File: src/rtl/vec_halving_add_seq.sv
// vec_halving_add_seq
// Operand sequencer and result collector for an external 8-bit halving adder.
// One vector pair is accepted per handshake, lanes are issued to the adder one
// per cycle, and the truncated sums are gathered into a result vector that is
// presented on a valid/ready output stream.
module vec_halving_add_seq #(
  parameter  int LANES = 8,
  localparam int LEN_W = $clog2(LANES + 1),
  localparam int IDX_W = $clog2(LANES)
) (
  input  logic                 clk,
  input  logic                 rst_n,
  input  logic                 in_valid,
  output logic                 in_ready,
  input  logic [8*LANES-1:0]   in_a,
  input  logic [8*LANES-1:0]   in_b,
  input  logic                 in_c0,
  input  logic [LEN_W-1:0]     in_len,
  output logic                 add_en,
  output logic [7:0]           add_a,
  output logic [7:0]           add_b,
  output logic                 add_c0,
  input  logic [7:0]           add_sum,
  output logic                 out_valid,
  input  logic                 out_ready,
  output logic [8*LANES-1:0]   out_vec,
  output logic                 busy
);

  typedef enum logic [1:0] {
    IDLE  = 2'd0,
    ISSUE = 2'd1,
    DONE  = 2'd2
  } state_t;

  state_t           state_q, state_d;
  logic [IDX_W-1:0] idx_q;
  logic [LEN_W-1:0] len_q;
  logic             c0_q;
  logic [7:0]       a_q   [LANES];
  logic [7:0]       b_q   [LANES];
  logic [7:0]       res_q [LANES];

  logic             accept;
  logic             last_lane;
  logic [LEN_W-1:0] len_clamped;

  // Requests above LANES are treated as a full vector.
  assign len_clamped = (in_len > LEN_W'(LANES)) ? LEN_W'(LANES) : in_len;
  assign accept      = in_valid && (state_q == IDLE);
  assign last_lane   = (LEN_W'(idx_q) == (len_q - LEN_W'(1)));

  // State register.
  // NOTE: sequential state is updated with non-blocking assignments so every
  // register samples the pre-edge value of every other register.
  always_ff @(posedge clk or negedge rst_n) begin
    if (!rst_n) state_q <= IDLE;
    else        state_q <= state_d;
  end

  // Next-state decode and state-derived outputs (no path from in_valid/out_ready
  // to in_ready/out_valid).
  // NOTE: every signal written here gets a default first, so no path through
  // the block leaves a value unassigned and no latch is inferred.
  always_comb begin
    state_d   = state_q;
    in_ready  = 1'b0;
    out_valid = 1'b0;
    busy      = 1'b0;
    add_en    = 1'b0;
    add_a     = '0;
    add_b     = '0;
    add_c0    = 1'b0;
    out_vec   = '0;

    unique case (state_q)
      IDLE: begin
        in_ready = 1'b1;
        if (in_valid) state_d = (len_clamped == '0) ? DONE : ISSUE;
      end
      ISSUE: begin
        busy   = 1'b1;
        add_en = 1'b1;
        add_a  = a_q[idx_q];
        add_b  = b_q[idx_q];
        add_c0 = c0_q;
        if (last_lane) state_d = DONE;
      end
      DONE: begin
        busy      = 1'b1;
        out_valid = 1'b1;
        for (int i = 0; i < LANES; i++) out_vec[8*i +: 8] = res_q[i];
        if (out_ready) state_d = IDLE;
      end
      default: state_d = IDLE;
    endcase
  end

  // Operand capture on acceptance, and lane-by-lane result collection.
  // The result register is cleared on acceptance so lanes at or above len read 0.
  always_ff @(posedge clk or negedge rst_n) begin
    if (!rst_n) begin
      idx_q <= '0;
      len_q <= '0;
      c0_q  <= 1'b0;
      for (int i = 0; i < LANES; i++) begin
        a_q[i]   <= '0;
        b_q[i]   <= '0;
        res_q[i] <= '0;
      end
    end else begin
      unique case (state_q)
        IDLE: begin
          if (accept) begin
            idx_q <= '0;
            len_q <= len_clamped;
            c0_q  <= in_c0;
            for (int i = 0; i < LANES; i++) begin
              a_q[i]   <= in_a[8*i +: 8];
              b_q[i]   <= in_b[8*i +: 8];
              res_q[i] <= '0;
            end
          end
        end
        ISSUE: begin
          res_q[idx_q] <= add_sum;
          idx_q        <= last_lane ? '0 : idx_q + IDX_W'(1);
        end
        default: ;
      endcase
    end
  end

endmodule

File: config.mk
export PLATFORM = ihp-sg13g2
export DESIGN_NAME = vec_halving_add_seq
export DESIGN_NICKNAME = d
export VERILOG_FILES = /design/src/rtl/vec_halving_add_seq.sv
export SDC_FILE = /design/constraint.sdc
export NUM_CORES = 1
export LEC_CHECK = 0
export BUFFER_PORTS_ARGS = -buffer_cell sg13g2_buf_2
export CAP_MARGIN = 20
export CORE_MARGIN = 24
export CORE_UTILIZATION = 40
export DETAILED_ROUTE_END_ITERATION = 8
export PLACE_DENSITY = 0.7
export REMOVE_ABC_BUFFERS = 1
export SETUP_SLACK_MARGIN = 0.3
export SLEW_MARGIN = 20
export SYNTH_ARGS = -nofsm -noshare
export SYNTH_HDL_FRONTEND = slang
export SYNTH_SLANG_ARGS = --single-unit
File: constraint.sdc
create_clock -name clk -period 1.79 [get_ports clk]
set_input_delay 0.179 -clock clk [delete_from_list [all_inputs] [get_ports clk]]
set_output_delay 0.179 -clock clk [all_outputs]
set_load 0.01 [all_outputs]
File: ihp-sg13g2_excerpts/config.mk
# Some lines of ihp-sg13g2/config.mk
# The design's config.mk overrides what is set with ?=.
export DONT_USE_CELLS += \
sg13g2_lgcp_1 \
sg13g2_sighold \
sg13g2_slgcp_1 \
sg13g2_dfrbp_2
export IO_PLACER_V ?= Metal2
export IO_PLACER_H ?= Metal3
export MIN_ROUTING_LAYER    ?= Metal2
export MAX_ROUTING_LAYER    ?= Metal5
File: ihp-sg13g2_excerpts/tech.lef
# Some lines of ihp-sg13g2/lef/sg13g2_tech.lef
LAYER Metal2
  TYPE ROUTING ;
  DIRECTION VERTICAL ;
  PITCH 0.48 ;
  WIDTH 0.20 ;
END Metal2
LAYER Metal3
  TYPE ROUTING ;
  DIRECTION HORIZONTAL ;
  PITCH 0.42 ;
  WIDTH 0.20 ;
END Metal3
LAYER Metal4
  TYPE ROUTING ;
  DIRECTION VERTICAL ;
  PITCH 0.48 ;
  WIDTH 0.20 ;
END Metal4
LAYER Metal5
  TYPE ROUTING ;
  DIRECTION HORIZONTAL ;
  PITCH 0.42 ;
  WIDTH 0.20 ;
END Metal5
# Some lines of ihp-sg13g2/lef/sg13g2_stdcell.lef
SITE CoreSite
  CLASS CORE ;
  SIZE 0.48 BY 3.78 ;
END CoreSite
File: ihp-sg13g2_excerpts/setRC.tcl
# Some lines of ihp-sg13g2/setRC.tcl
# Resistance in kohm and capacitance in pF, per um of wire. Final timing uses extracted values instead.
set_layer_rc -layer Metal2 -resistance 2.53519E-03 -capacitance 1.69121E-04
set_layer_rc -layer Metal3 -resistance 1.54329E-03 -capacitance 1.82832E-04
set_layer_rc -layer Metal4 -resistance 6.31424E-04 -capacitance 1.66454E-04
set_layer_rc -layer Metal5 -resistance 6.84051E-04 -capacitance 8.57431E-05
set_wire_rc -signal -resistance 2.07259E-03 -capacitance 1.73072E-04
set_wire_rc -clock -resistance 2.48603E-03 -capacitance 1.44812E-04
File: ihp-sg13g2_excerpts/cells.lib
/* An excerpt, not the whole library; the values are those that the flow read. Cells: for some kinds
   of gate, the type with the most total area after synthesis of run 1. It also covers part of the
   worst setup path after layout of run 1. Some of that path's arcs have their delay table, in full.
   Of an arc's conditions, only those that set its delay on the path are kept. Everything else is
   left out. */
/* ihp-sg13g2/lib/sg13g2_stdcell_typ_1p20V_25C.lib */
library (sg13g2_stdcell_typ_1p20V_25C) {
  delay_model : table_lookup;
  capacitive_load_unit (1,pf);
  leakage_power_unit : "1pW";
  time_unit : "1ns";
  voltage_unit : "1V";
  nom_temperature : 25;
  nom_voltage : 1.2;
  operating_conditions (sg13g2_stdcell_typ_1p20V_25C) {
    process : 1;
    temperature : 25;
    voltage : 1.2;
  }
  lu_table_template (TIMING_DELAY_7x7ds1) {
    variable_1 : input_net_transition;
    variable_2 : total_output_net_capacitance;
  }
  cell (sg13g2_a22oi_1) {
    area : 10.8486;
    pin (Y) {
      direction : "output";
      function : "!((A1*A2)+(B1*B2))";
      max_capacitance : 0.3;
      timing () {
        related_pin : "B1";
        timing_sense : negative_unate;
        timing_type : combinational;
        when : "(A1 * !A2)";
        cell_fall (TIMING_DELAY_7x7ds1) {
          index_1 ("0.0186, 0.0966, 0.174, 0.3294, 0.6408, 1.263, 2.5074");
          index_2 ("0.001, 0.0234, 0.039, 0.0648, 0.108, 0.18, 0.3");
          values ( \
            "0.0392895, 0.132523, 0.196442, 0.30198, 0.478713, 0.772767, 1.26256", \
            "0.0650739, 0.169775, 0.234439, 0.340291, 0.517098, 0.811561, 1.30114", \
            "0.0807496, 0.201356, 0.269038, 0.376183, 0.553323, 0.847641, 1.33809", \
            "0.101953, 0.253105, 0.329126, 0.443632, 0.624518, 0.919581, 1.40981", \
            "0.129183, 0.333669, 0.427206, 0.559187, 0.756708, 1.06264, 1.55541", \
            "0.164868, 0.452975, 0.575339, 0.742205, 0.976654, 1.3183, 1.8381", \
            "0.213162, 0.613124, 0.787726, 1.0131, 1.31454, 1.73101, 2.32556" \
          );
        }
      }
    }
    pin (A1) {
      direction : "input";
      capacitance : 0.00310361;
    }
    pin (A2) {
      direction : "input";
      capacitance : 0.00309569;
    }
    pin (B1) {
      direction : "input";
      capacitance : 0.00303787;
    }
    pin (B2) {
      direction : "input";
      capacitance : 0.00301539;
    }
  }
  cell (sg13g2_dfrbpq_1) {
    area : 48.9888;
    cell_leakage_power : 510.516;
    pin (Q) {
      direction : "output";
      function : "IQ";
      max_capacitance : 0.3;
    }
    pin (CLK) {
      direction : "input";
      capacitance : 0.00276968;
    }
    pin (D) {
      direction : "input";
      capacitance : 0.00141962;
    }
    pin (RESET_B) {
      direction : "input";
      capacitance : 0.00508666;
    }
    ff (IQ,IQN) {
      clear : "RESET_B'";
      clocked_on : "CLK";
      next_state : "D";
    }
  }
  cell (sg13g2_dfrbpq_2) {
    area : 50.8032;
    pin (Q) {
      direction : "output";
      function : "IQ";
      max_capacitance : 0.6;
      timing () {
        related_pin : "CLK";
        timing_sense : non_unate;
        timing_type : rising_edge;
        cell_fall (TIMING_DELAY_7x7ds1) {
          index_1 ("0.0186, 0.0966, 0.174, 0.3294, 0.6408, 1.263, 2.5074");
          index_2 ("0.001, 0.0468, 0.078, 0.1296, 0.216, 0.36, 0.6");
          values ( \
            "0.166796, 0.229169, 0.264228, 0.321604, 0.417295, 0.576601, 0.841756", \
            "0.204373, 0.266674, 0.301771, 0.359087, 0.454836, 0.614001, 0.879566", \
            "0.229688, 0.291984, 0.327085, 0.384473, 0.480137, 0.639458, 0.904642", \
            "0.266348, 0.328652, 0.363775, 0.42114, 0.516847, 0.676008, 0.941281", \
            "0.317347, 0.379652, 0.414753, 0.472102, 0.567793, 0.727, 0.992259", \
            "0.386113, 0.448498, 0.483598, 0.540978, 0.636648, 0.795895, 1.06114", \
            "0.47277, 0.535037, 0.570129, 0.627507, 0.723248, 0.882508, 1.14765" \
          );
        }
      }
    }
    pin (CLK) {
      direction : "input";
      capacitance : 0.00277906;
    }
    pin (D) {
      direction : "input";
      capacitance : 0.00142328;
    }
    pin (RESET_B) {
      direction : "input";
      capacitance : 0.00513072;
    }
    ff (IQ,IQN) {
      clear : "RESET_B'";
      clocked_on : "CLK";
      next_state : "D";
    }
  }
  cell (sg13g2_mux2_1) {
    area : 18.144;
    cell_leakage_power : 246.339;
    pin (X) {
      direction : "output";
      function : "(!S*A0)+(S*A1)";
      max_capacitance : 0.3;
    }
    pin (A0) {
      direction : "input";
      capacitance : 0.00278055;
    }
    pin (A1) {
      direction : "input";
      capacitance : 0.00288461;
    }
    pin (S) {
      direction : "input";
      capacitance : 0.00505031;
    }
  }
  cell (sg13g2_nand2_1) {
    area : 7.2576;
    cell_leakage_power : 81.2456;
    pin (Y) {
      direction : "output";
      function : "!(A*B)";
      max_capacitance : 0.3;
    }
    pin (A) {
      direction : "input";
      capacitance : 0.00288593;
    }
    pin (B) {
      direction : "input";
      capacitance : 0.00297812;
    }
  }
}
Use of the excerpt's cells after synthesis of run 1:

Cells by type
* dfrbpq_1: number 202, area 9895.7 µm²
* mux2_1: number 134, area 2431.3 µm²
* nand2_1: number 121, area 878.2 µm²
* a22oi_1: number 33, area 358.0 µm²
* types not in the excerpt (27): number 296, area 3324.0 µm²
* all cells: number 786, area 16887.2 µm²

Slew, load and delay along the final worst setup path of run 1:

With extracted wires. A load is pins plus wire; the timer also models wire resistance, so a delay can differ from the table's value at that load.

* path type: reg2out
* clock arrival at the launching flip-flop: 0.2949 ns

Arc by arc
* dfrbpq_2: timing arc CLK to Q, edges rise to fall, input wire delay 0.0000 ns, input slew 0.0271 ns, fanout 6, output load 0.0236 pF, arc delay 0.2015 ns, arrival at the output 0.4964 ns
* nand2b_2: timing arc A_N to Y, edges fall to fall, input wire delay 0.0004 ns, input slew 0.0487 ns, fanout 4, output load 0.0310 pF, arc delay 0.1668 ns, arrival at the output 0.6636 ns
* nor4_2: timing arc D to Y, edges fall to rise, input wire delay 0.0004 ns, input slew 0.1077 ns, fanout 3, output load 0.0138 pF, arc delay 0.1673 ns, arrival at the output 0.8314 ns
* buf_1: timing arc A to X, edges rise to rise, input wire delay 0.0002 ns, input slew 0.1764 ns, fanout 1, output load 0.0057 pF, arc delay 0.1182 ns, arrival at the output 0.9497 ns
* buf_2: timing arc A to X, edges rise to rise, input wire delay 0.0000 ns, input slew 0.0379 ns, fanout 5, output load 0.0424 pF, arc delay 0.1277 ns, arrival at the output 1.0775 ns
* a22oi_1: timing arc B1 to Y, edges rise to fall, input wire delay 0.0020 ns, input slew 0.0954 ns, fanout 1, output load 0.0058 pF, arc delay 0.0870 ns, arrival at the output 1.1665 ns
* nand3_1: timing arc A to Y, edges fall to rise, input wire delay 0.0001 ns, input slew 0.0642 ns, fanout 1, output load 0.0062 pF, arc delay 0.0567 ns, arrival at the output 1.2232 ns
* buf_2: timing arc A to X, edges rise to rise, input wire delay 0.0001 ns, input slew 0.0524 ns, fanout 1, output load 0.0136 pF, arc delay 0.0916 ns, arrival at the output 1.3149 ns

* data arrival time: 1.3152 ns
* required time: 1.6110 ns
* slack: 0.2958 ns

==> results of run 1 <==
worst max path at each step:
stage	start	end	cells past startpoint
final	idx_q[2]$_DFFE_PN0P_	add_b[7]	7
after CTS	idx_q[2]$_DFFE_PN0P_	add_b[7]	6
after global placement	state_q[1]$_DFFE_PN0P_	add_a[4]	8
after floorplan	state_q[1]$_DFFE_PN0P_	len_q[0]$_DFFE_PN0P_	3
after detailed placement	state_q[1]$_DFFE_PN0P_	add_b[1]	8
after global routing	idx_q[2]$_DFFE_PN0P_	add_a[2]	7
layer usage:
layer | track usage (%) | vias to the layer above | wire length [microns]
Metal1 | - | 3599 | -
Metal5 | 0 | - | 0
Metal3 | 13.1 | 65 | 18000
Metal4 | 0 | 0 | 490
Metal2 | 17.6 | 3172 | 19300
stage by stage:
step,instances,TNS [ns]
after global routing,1134,0
after floorplan,720,-553.65
after detailed placement,1079,0
after CTS,1119,0
final,1134,0
after global placement,1079,0
cells in the final DEF, fill, tap and decap left out, types with 3 or more instances in the layout:
cell type and instances:
buf_16 30, nor2b_1 3, nor2_1 4, nand2_1 120, mux2_1 134, nor3_2 4
o21ai_1 69, a22oi_1 33, buf_8 20, inv_1 8, buf_2 248, buf_1 108
nand2b_1 3, buf_4 8, nand3_1 33, dfrbpq_2 5, dfrbpq_1 197, and2_1 67
mux4_1 16
kinds of logic after synthesis:
family	Yosys count	synth area share [%]
mux	150	18.0
simple gates	248	12.5
flops	202	58.6
compound gates	107	6.17
xor+xnor	2	0.172
buf+inv	77	4.60
state kept, by name, indices dropped and copies added, names as in the netlist:
signal,count
idx_q,3
state_q,2
res_q,64
b_q,64
c0_q,1
len_q,4
a_q,64
final cells by class:
cell class	count	area, sq um	share of cell area (%)
repair buffers	380	3550	16.8
clock buffers	34	1430	6.77
flip-flops and latches	202	9900	46.8
inverters	11	68.9	0.326
multi-input cells	507	6230	29.4
critical path, stage by stage, from the launching register on:
cell,delay (ns)
dfrbpq_2,0.20
nand2b_2,0.17
nor4_2,0.17
buf_1,0.12
buf_2,0.13
a22oi_1,0.09
nand3_1,0.06
buf_2,0.09
power by group through the flow:
stage                     clock (W)  combinational (W)  sequential (W)
after floorplan                   0            0.00337         0.00952
after global placement            0            0.00416         0.00971
after detailed placement          0            0.00423         0.00970
after CTS                   0.00387            0.00446         0.00967
after global routing        0.00403            0.00501         0.00982
final                       0.00384            0.00457         0.00963
what timing repair did:
| action | 4_1_cts | 5_1_grt |
|---|---|---|
| cloned | 0 | 0 |
| endpoints found under the setup margin | 67 | 57 |
| setup buffers | 6 | 15 |
| resized for setup | 50 | 11 |
| pin swaps | 4 | 12 |
==> results.py, run 1 <==
metrics = {
    "critical_path": {
        "crit_path_start_kind": "register",
        "endpoint_kind": "output pin",
        "r2r-start": "state_q[0]$_DFFE_PN0P_",
        "worstSetupPathType": "register to output pin",
        "timing.rr.end": "a_q[52]$_DFFE_PN0P_",
        "critPathMaxFanout": 6,
        "required_ns": 1.61,
        "rrSetupSlack_ns": 0.45,
        "worstPathArrival_ns": 1.32,
        "reg2reg_depth": 7,
    },
    "final_layout": {
        "fin_area_sq_um": 21200,
        "finish.utilization_pct": 51.5,
        "drive_above_1_share_pct": 28.7,
        "n_antenna_cell": 0,
        "n_fill_cell": 2223,
        "syn2layout_area_growth_pct": 25.4,
        "final_nets": 1278,
    },
    "place": {
        "dpl_cell_area_sq_um": 19300,
        "globalplace.congestion": 0.568,
        "place_ws_ns": 0.271,
        "hpwl_microns": 30500,
        "io_buffer_count": 229,
    },
    "worst_hold_path": {
        "holdPathEnd": "len_q[2]$_DFFE_PN0P_",
        "min_from": "in_len[2]",
        "holdPathStages": 3,
        "hold_class": "primary input to register",
    },
    "detailed_routing": {
        "vias": 6836,
        "wl_per_cell_microns": 33.4,
        "dr.first_iter.drc_count": 239,
        "vias_per_cell": 6.03,
        "dr.pass1.iters": 4,
        "drc": 0,
        "wirelength_microns": 37800,
        "ant_nets": 0,
    },
    "grt": {
        "track_usage_pct": 7.59,
        "grt_pass1_wl_microns": 56000,
        "grt_max_degree": 9,
        "antenna_found_initial": 0,
        "grt_overflow_total": 0,
        "grt_pass1_vias": 7535,
    },
    "die": {
        "dieArea_sq_um": 64200,
        "die_h_microns": 253,
        "n_tap_cell": 0,
        "coreArea_sq_um": 41200,
        "std_cell_rows": 53,
        "io_pins": 230,
        "die_w_microns": 253,
        "initial_utilization_pct": 41.0,
    },
    "logic_synthesis": {
        "ys_types": 31,
        "yosys_most_used_dff": "dfrbpq_1",
        "synthesis.area_sq_um": 16900,
        "ys_ff_latch": 202,
        "seq_area_frac_synth_pct": 58.6,
        "syn_inst": 786,
        "netlist.area_leader.share_pct": 58.6,
        "synth_area_leader_cell": "dfrbpq_1",
        "yosys_warnings": 1,
        "yosysMostFrequentCell": "dfrbpq_1",
        "netlist_top_cells_count": "dfrbpq_1 (202), mux2_1 (134), nand2_1 (121)",
        "synthTopCellsByArea": "dfrbpq_1 (59%), mux2_1 (14%), nand2_1 (5.2%)",
        "synth_area_per_cell_sq_um": 21.5,
    },
    "power": {
        "power_density_nw_per_um2": 852,
        "total_power_w": 0.0181,
        "intPower_w": 0.0141,
        "seqPwrFrac_pct": 53.4,
        "leakage_nw": 1420,
        "p_sw_share_pct": 22.1,
        "max-vdd-ir-drop_mv": 9.40,
        "clkPwrFrac_pct": 21.3,
        "combPwrFrac_pct": 25.3,
        "power.switching_w": 0.00399,
    },
    "timing": {
        "slew_violations": 0,
        "period_share_pct": 83.5,
        "final-setup-viol-count": 0,
        "fmax_mhz": 669,
        "tightest_slew_ns": 0.258,
        "finalClockSkew_ns": 0.00674,
        "fin_crit_ns": 1.49,
        "max_slew_margin_pct": 89.7,
        "rsz0062_at_grt": "yes",
        "drv_fanout": 0,
        "layout_setup_ws_ns": 0.296,
        "final-hold-violation-count": 0,
        "hold-worst-slack_ns": 0.0714,
    },
    "cts": {
        "cts_tree": "built",
        "cts_buffers": 31,
        "htreeDepth": 2,
        "path_clk_slew_ns": 0.03,
        "cts_buffer_depth": 3,
        "cts_root_buf": "buf_8",
        "hold_buffers": 0,
        "insertion_delay_ns": 0.30,
        "clock-sinks": 202,
    },
    "run": {
        "cap_viol_max_count": 0,
    },
    "outcome": {
        "run_status": "complete, no violations",
    },
}
Power figures use the tool's default switching activity.
==> inputs of run 2 (changes only) <==
ABC_AREA = 1   (was unset)
PLACE_DENSITY = 0.73   (was 0.7)
clock period = 1.2 ns   (was 1.79 ns; I/O delays follow)
==> run 2 against run 1 <==
- non-clock buffer count is 110 higher
- the flow now finishes with violations (negative setup slack)
- combinational power shrank 87%
- cell area grew 19%
- area after synthesis decreased by 3.5%
- sequential cell count is the same
- power shrank 14%
- critical path depth up 9
- clock power is 51% higher
==> results.py, run 2 <==
metrics = {
    "detailed_routing": {
        "wl_per_cell_microns": 37.7,
        "vias_per_cell": 6.23,
        "dr.pass1.iters": 4,
        "drc": 0,
        "dr.first_iter.drc_count": 410,
        "wirelength_microns": 47100,
        "ant_nets": 0,
        "vias": 7785,
    },
    "timing": {
        "period_share_pct": 128,
        "rsz0062_at_grt": "yes",
        "layout_setup_ws_ns": -0.331,
        "hold-worst-slack_ns": 0.0149,
        "max_slew_margin_pct": 89.0,
        "final-setup-viol-count": 258,
        "fmax_mhz": 653,
        "fin_crit_ns": 1.53,
        "slew_violations": 0,
        "drv_fanout": 0,
        "tightest_slew_ns": 0.276,
        "finalClockSkew_ns": 0.00834,
        "final-hold-violation-count": 0,
    },
    "outcome": {
        "run_status": "finished, violations left",
        "failed_checks": "negative setup slack",
    },
    "final_layout": {
        "top_regs": "a_q (64), b_q (64), res_q (64)",
        "final_common_cell": "buf_2",
        "final_cell_mix": "buf_2 (251), dfrbpq_1 (198), mux2_1 (129), buf_16 (84)",
        "final_nets": 1393,
        "finish.utilization_pct": 63.7,
        "syn2layout_area_growth_pct": 55.0,
        "drive_above_1_share_pct": 44.4,
        "n_antenna_cell": 0,
        "finalNonFillerCells": 1249,
        "n_fill_cell": 1680,
    },
    "cts": {
        "insertion_delay_ns": 0.30,
        "clock-sinks": 202,
        "cts_buffer_depth": 3,
        "htreeDepth": 2,
        "cts_buffers": 31,
        "cts_tree": "built",
        "path_clk_slew_ns": 0.03,
        "cts_root_buf": "buf_8",
    },
    "logic_synthesis": {
        "synth_area_leader_cell": "dfrbpq_1",
        "yosys_warnings": 1,
        "synth_comb_area_leader": "multiplexers",
        "yosysMostFrequentCell": "dfrbpq_1",
        "synth_compound_area_share_pct": 9.21,
        "synthTopCellsByArea": "dfrbpq_1 (61%), mux2_1 (14%), a22oi_1 (4.2%)",
        "ys_ff_latch": 202,
        "synth_xor_area_share_pct": 0.356,
        "synth_area_per_cell_sq_um": 21.4,
        "seq_area_frac_synth_pct": 60.7,
        "synthesis.area_sq_um": 16300,
        "synthSimpleGateAreaFrac_pct": 10.8,
        "yosys_most_used_dff": "dfrbpq_1",
        "synthMuxAreaShare_pct": 14.4,
        "syn_inst": 763,
        "netlist_top_cells_count": "dfrbpq_1 (202), mux2_1 (129), nand2_1 (87)",
        "netlist.area_leader.share_pct": 60.7,
        "ys_types": 25,
    },
    "place": {
        "dp_cells": 1065,
        "io_buffer_count": 229,
        "globalplace.congestion": 0.597,
        "hpwl_microns": 31300,
        "place_ws_ns": 0.0155,
    },
    "power": {
        "max-vdd-ir-drop_mv": 9.38,
        "power_density_nw_per_um2": 616,
        "leakage_nw": 1200,
    },
    "worst_hold_path": {
        "hold_class": "primary input to register",
    },
    "grt": {
        "track_usage_pct": 9.03,
        "grt_max_degree": 9,
        "grt_pass1_wl_microns": 63400,
        "antenna_found_initial": 0,
        "grt_overflow_total": 0,
        "grt_pass1_vias": 7939,
    },
    "critical_path": {
        "rrSetupSlack_ns": -0.33,
        "worstSetupPathType": "register to register",
        "timing.rr.end": "state_q[0]$_DFFE_PN0P_",
        "critPathMaxFanout": 5,
        "endpoint": "state_q[0]$_DFFE_PN0P_",
        "worstPathArrival_ns": 1.70,
        "reg2reg_depth": 16,
        "endpoint_kind": "register",
        "crit_path_start": "state_q[1]$_DFFE_PN0P_",
        "r2r-start": "state_q[1]$_DFFE_PN0P_",
        "required_ns": 1.37,
        "crit_path_start_kind": "register",
    },
    "die": {
        "coreArea_sq_um": 39600,
        "die_h_microns": 250,
        "n_tap_cell": 0,
        "dieArea_sq_um": 62400,
        "die_w_microns": 250,
        "initial_utilization_pct": 41.1,
        "io_pins": 230,
        "std_cell_rows": 52,
    },
    "run": {
        "cap_viol_max_count": 0,
    },
}
run 2: cell count changes in the layout (fill, tap and decap cells not counted), moves of 16 or more:
cell	delta
nor2b_2	+57
nand3_1	-31
a22oi_1	+30
mux4_1	-16
buf_1	-41
nand2_2	+38
buf_16	+54
buf_8	+39
nand2_1	-72
and2_1	-66
dlygate4sd3_1	+58
nor2_2	+22
run 2: cell families after synthesis:
family	count (synthesis)
xor+xnor	4
mux	129
compound gates	153
buf+inv	71
flops	202
simple gates	204
run 2: timing repair:
action / 4_1_cts / 5_1_grt
setup endpoints to repair: 286 / 287
hold buffers: 44 / 14
pin swaps: 24 / 26
resized for setup: 216 / 115
setup buffers: 62 / 30
hold endpoints to repair: 44 / 14
run 2: stage by stage:
step                      instance area (sq um)  setup TNS (ns)  total power (W)
final                                     25300          -22.66           0.0156
after global placement                    19100               0          0.00964
after CTS                                 23900           -8.61           0.0155
after detailed placement                  19100               0          0.00965
after floorplan                           15800         -522.74          0.00931
after global routing                      25300          -39.02           0.0159
run 2: cell type report:
class	count	area, sq um	share of cell area (%)
clock buffers	34	1430	5.68
inverters	33	258	1.02
multi-input cells	490	6110	24.2
flip-flops and latches	202	9900	39.2
repair buffers	490	7550	29.9
run 2: worst max-delay path, stage by stage, from the launching register on:
cell and delay (ns):
dfrbpq_2 0.20, nor2_2 0.11, buf_2 0.10, buf_1 0.06, buf_1 0.06, buf_1 0.06, buf_1 0.06, buf_1 0.07
buf_1 0.07, buf_1 0.07, buf_1 0.06, buf_1 0.07, buf_1 0.07, buf_1 0.06, buf_2 0.07, nand2_2 0.12
a21oi_2 0.09
run 2: power by group:
| group | switching, W | total (W) | internal, W |
|---|---|---|---|
| Sequential | 0.0000504 | 0.00916 | 0.00911 |
| Clock | 0.00201 | 0.00580 | 0.00379 |
| Combinational | 0.000245 | 0.000598 | 0.000352 |
| Total | 0.00230 | 0.0156 | 0.0133 |
run 2: per-layer routing:
layer   up-vias  wire length (microns)  track usage, %
Metal2     3773                  24600            21.8
Metal4        2                   1560          0.0348
Metal1     3805                      -               -
Metal3      205                  21000            14.9
Metal5        -                      6               0
run 2: worst min path at each step:
stage | start | slack, ns | cells after the start | end
2_1_floorplan | rst_n | 0.22 | 0 | a_q[0]$_DFFE_PN0P_
3_3_place_gp | res_q[38]$_DFFE_PN0P_ | 0.28 | 2 | res_q[38]$_DFFE_PN0P_
3_5_place_dp | res_q[5]$_DFFE_PN0P_ | 0.28 | 2 | res_q[5]$_DFFE_PN0P_
4_1_cts | in_b[26] | 0.00008 | 2 | b_q[34]$_DFFE_PN0P_
5_1_grt | in_a[26] | -0.006 | 2 | a_q[34]$_DFFE_PN0P_
6_report | in_a[26] | 0.01 | 2 | a_q[34]$_DFFE_PN0P_
==> inputs of run 3 (changes only) <==
CORE_ASPECT_RATIO = 0.7   (was unset)
CORE_UTILIZATION = 54   (was 40)
PLACE_DENSITY = 0.89   (was 0.73)
clock period = 1.75 ns   (was 1.2 ns; I/O delays follow)
==> run 3 against run 2 <==
- the flow now finishes without violations
- wire length shrank 11%
- final cell count shrank 9.7%
- clock power shrank 32%
- first-iteration DRC count rose by 25%
- cell area is 18% lower
- largest cell class unchanged
==> results.py, run 3 (synthesis gave the netlist of run 2 again) <==
metrics = {
    "critical_path": {
        "path_buf_inv": 4,
        "critPathMaxFanout": 5,
        "required_ns": 1.57,
        "timing.rr.end": "idx_q[1]$_DFFE_PN0P_",
        "crit_path_start_kind": "register",
        "endpoint_kind": "output pin",
        "cp_slowest_stage_delay_ns": 0.21,
        "path_cells": "nor2_2, nand2_2, buf_2, nor2_2, buf_8, buf_1, a22oi_1, nand3b_1, buf_2",
        "worstPathArrival_ns": 1.41,
        "r2r-start": "state_q[0]$_DFFE_PN0P_",
        "critPathTopFamily": "simple AND/OR/NAND/NOR gates",
        "worstSetupPathType": "register to output pin",
        "rrSetupSlack_ns": 0.25,
        "reg2reg_depth": 16,
        "cp_slowest_cell": "dfrbpq_2",
    },
    "cts": {
        "clock-sinks": 202,
        "htreeDepth": 2,
        "cts_root_buf": "buf_8",
        "hold_buffers": 0,
        "cts_buffers": 31,
        "path_clk_slew_ns": 0.03,
        "cts_tree": "built",
        "cts_buffer_depth": 3,
        "insertion_delay_ns": 0.30,
    },
    "timing": {
        "period_share_pct": 90.4,
        "layout_setup_ws_ns": 0.168,
        "fmax_mhz": 632,
        "finalClockSkew_ns": 0.0121,
        "slew_violations": 0,
        "tightest_slew_ns": 0.282,
        "max_slew_margin_pct": 88.8,
        "final-hold-violation-count": 0,
        "fin_crit_ns": 1.58,
        "hold-worst-slack_ns": 0.0534,
        "drv_fanout": 0,
        "rsz0062_at_grt": "yes",
        "final-setup-viol-count": 0,
    },
    "worst_hold_path": {
        "holdPathEnd": "len_q[1]$_DFFE_PN0P_",
        "min_from": "in_len[1]",
        "holdPathStages": 3,
        "hold_class": "primary input to register",
    },
    "die": {
        "die_w_microns": 256,
        "coreArea_sq_um": 29000,
        "die_h_microns": 193,
        "n_tap_cell": 0,
        "initial_utilization_pct": 56.2,
        "io_pins": 230,
        "dieArea_sq_um": 49400,
        "std_cell_rows": 37,
    },
    "detailed_routing": {
        "drc": 0,
        "dr.pass1.iters": 5,
        "wl_per_cell_microns": 37.2,
        "vias": 7306,
        "vias_per_cell": 6.48,
        "wirelength_microns": 41900,
        "ant_nets": 0,
        "dr.first_iter.drc_count": 512,
    },
    "final_layout": {
        "fin_area_sq_um": 20700,
        "final_cell_mix": "buf_2 (260), dfrbpq_1 (198), mux2_1 (129), buf_1 (89), nand2_1 (85)",
        "finalNonFillerCells": 1128,
        "final_common_cell": "buf_2",
        "syn2layout_area_growth_pct": 26.9,
        "finish.utilization_pct": 71.3,
        "drive_above_1_share_pct": 32.4,
        "n_antenna_cell": 0,
        "top_regs": "a_q (64), b_q (64), res_q (64)",
        "final_nets": 1272,
    },
    "power": {
        "leakage_nw": 717,
        "power_density_nw_per_um2": 508,
        "max-vdd-ir-drop_mv": 14.6,
    },
    "grt": {
        "grt_overflow_total": 0,
        "grt_pass1_vias": 7761,
        "grt_max_degree": 9,
        "track_usage_pct": 10.8,
        "grt_pass1_wl_microns": 60100,
        "antenna_found_initial": 0,
    },
    "place": {
        "dpl_cell_area_sq_um": 18600,
        "io_buffer_count": 229,
        "place_ws_ns": 0.313,
        "dp_cells": 1052,
        "hpwl_microns": 30700,
        "globalplace.congestion": 0.606,
    },
    "run": {
        "cap_viol_max_count": 0,
    },
    "outcome": {
        "run_status": "complete, no violations",
    },
}
## run 3: cell count changes in the layout (fill, tap and decap cells not counted), sizes merged
cell	change
buf	-63
dlygate4sd3	-58
## run 3: how the worst max path moves through the flow
stage / from / endpoint / slack (ns) / cells after the start
after CTS: state_q[0]$_DFFE_PN0P_ / add_b[1] / 0.24 / 9
after floorplan: state_q[1]$_DFFE_PN0P_ / res_q[0]$_DFFE_PN0P_ / -2.44 / 6
after global routing: state_q[0]$_DFFE_PN0P_ / add_b[7] / 0.07 / 10
after detailed placement: idx_q[1]$_DFFE_PN0P_ / add_a[5] / 0.31 / 6
final: state_q[1]$_DFFE_PN0P_ / add_b[7] / 0.17 / 9
after global placement: state_q[0]$_DFFE_PN0P_ / add_a[1] / 0.42 / 8
## run 3: final cells by class
cell class                 instances  area (sq um)
clock buffer                      34          1430
timing repair buffer             369          3410
inverter                          33           221
multi-input combinational        490          5710
sequential                       202          9900
fill                            1134          8320
## run 3: what timing repair did
| action | CTS | global route |
|---|---|---|
| setup endpoints to repair | 77 | 76 |
| setup buffers | 32 | 10 |
| pin swaps | 7 | 12 |
| gates resized for setup | 59 | 21 |
## run 3: worst reg2reg max path, delay by kind of cell (launching register included)
family,cells,stage delay (ns)
flip-flops,1,0.19
buffers and inverters,12,0.74
AO/OA/AOI/OAI,2,0.20
XOR/XNOR,1,0.08
AND/OR/NAND/NOR,1,0.14
## run 3: through the flow
step / setup TNS [ns] / power [W]
2_1_floorplan: -411.81 / 0.00638
3_3_place_gp: 0 / 0.00660
3_5_place_dp: 0 / 0.00661
4_1_cts: 0 / 0.0105
5_1_grt: 0 / 0.0107
6_report: 0 / 0.0105
## run 3: metal layers
layer   GRT usage, %  vias up  wire [microns]
Metal4         0.727        4            2120
Metal3          18.1      290           19400
Metal5             0        -              26
Metal1             -     3549               -
Metal2          25.0     3463           20400
## run 3: power breakdown
group | total (W) | internal (W) | switching (W)
logic | 0.000289 | 0.000143 | 0.000146
registers | 0.00628 | 0.00625 | 0.0000294
clock network | 0.00393 | 0.00260 | 0.00133
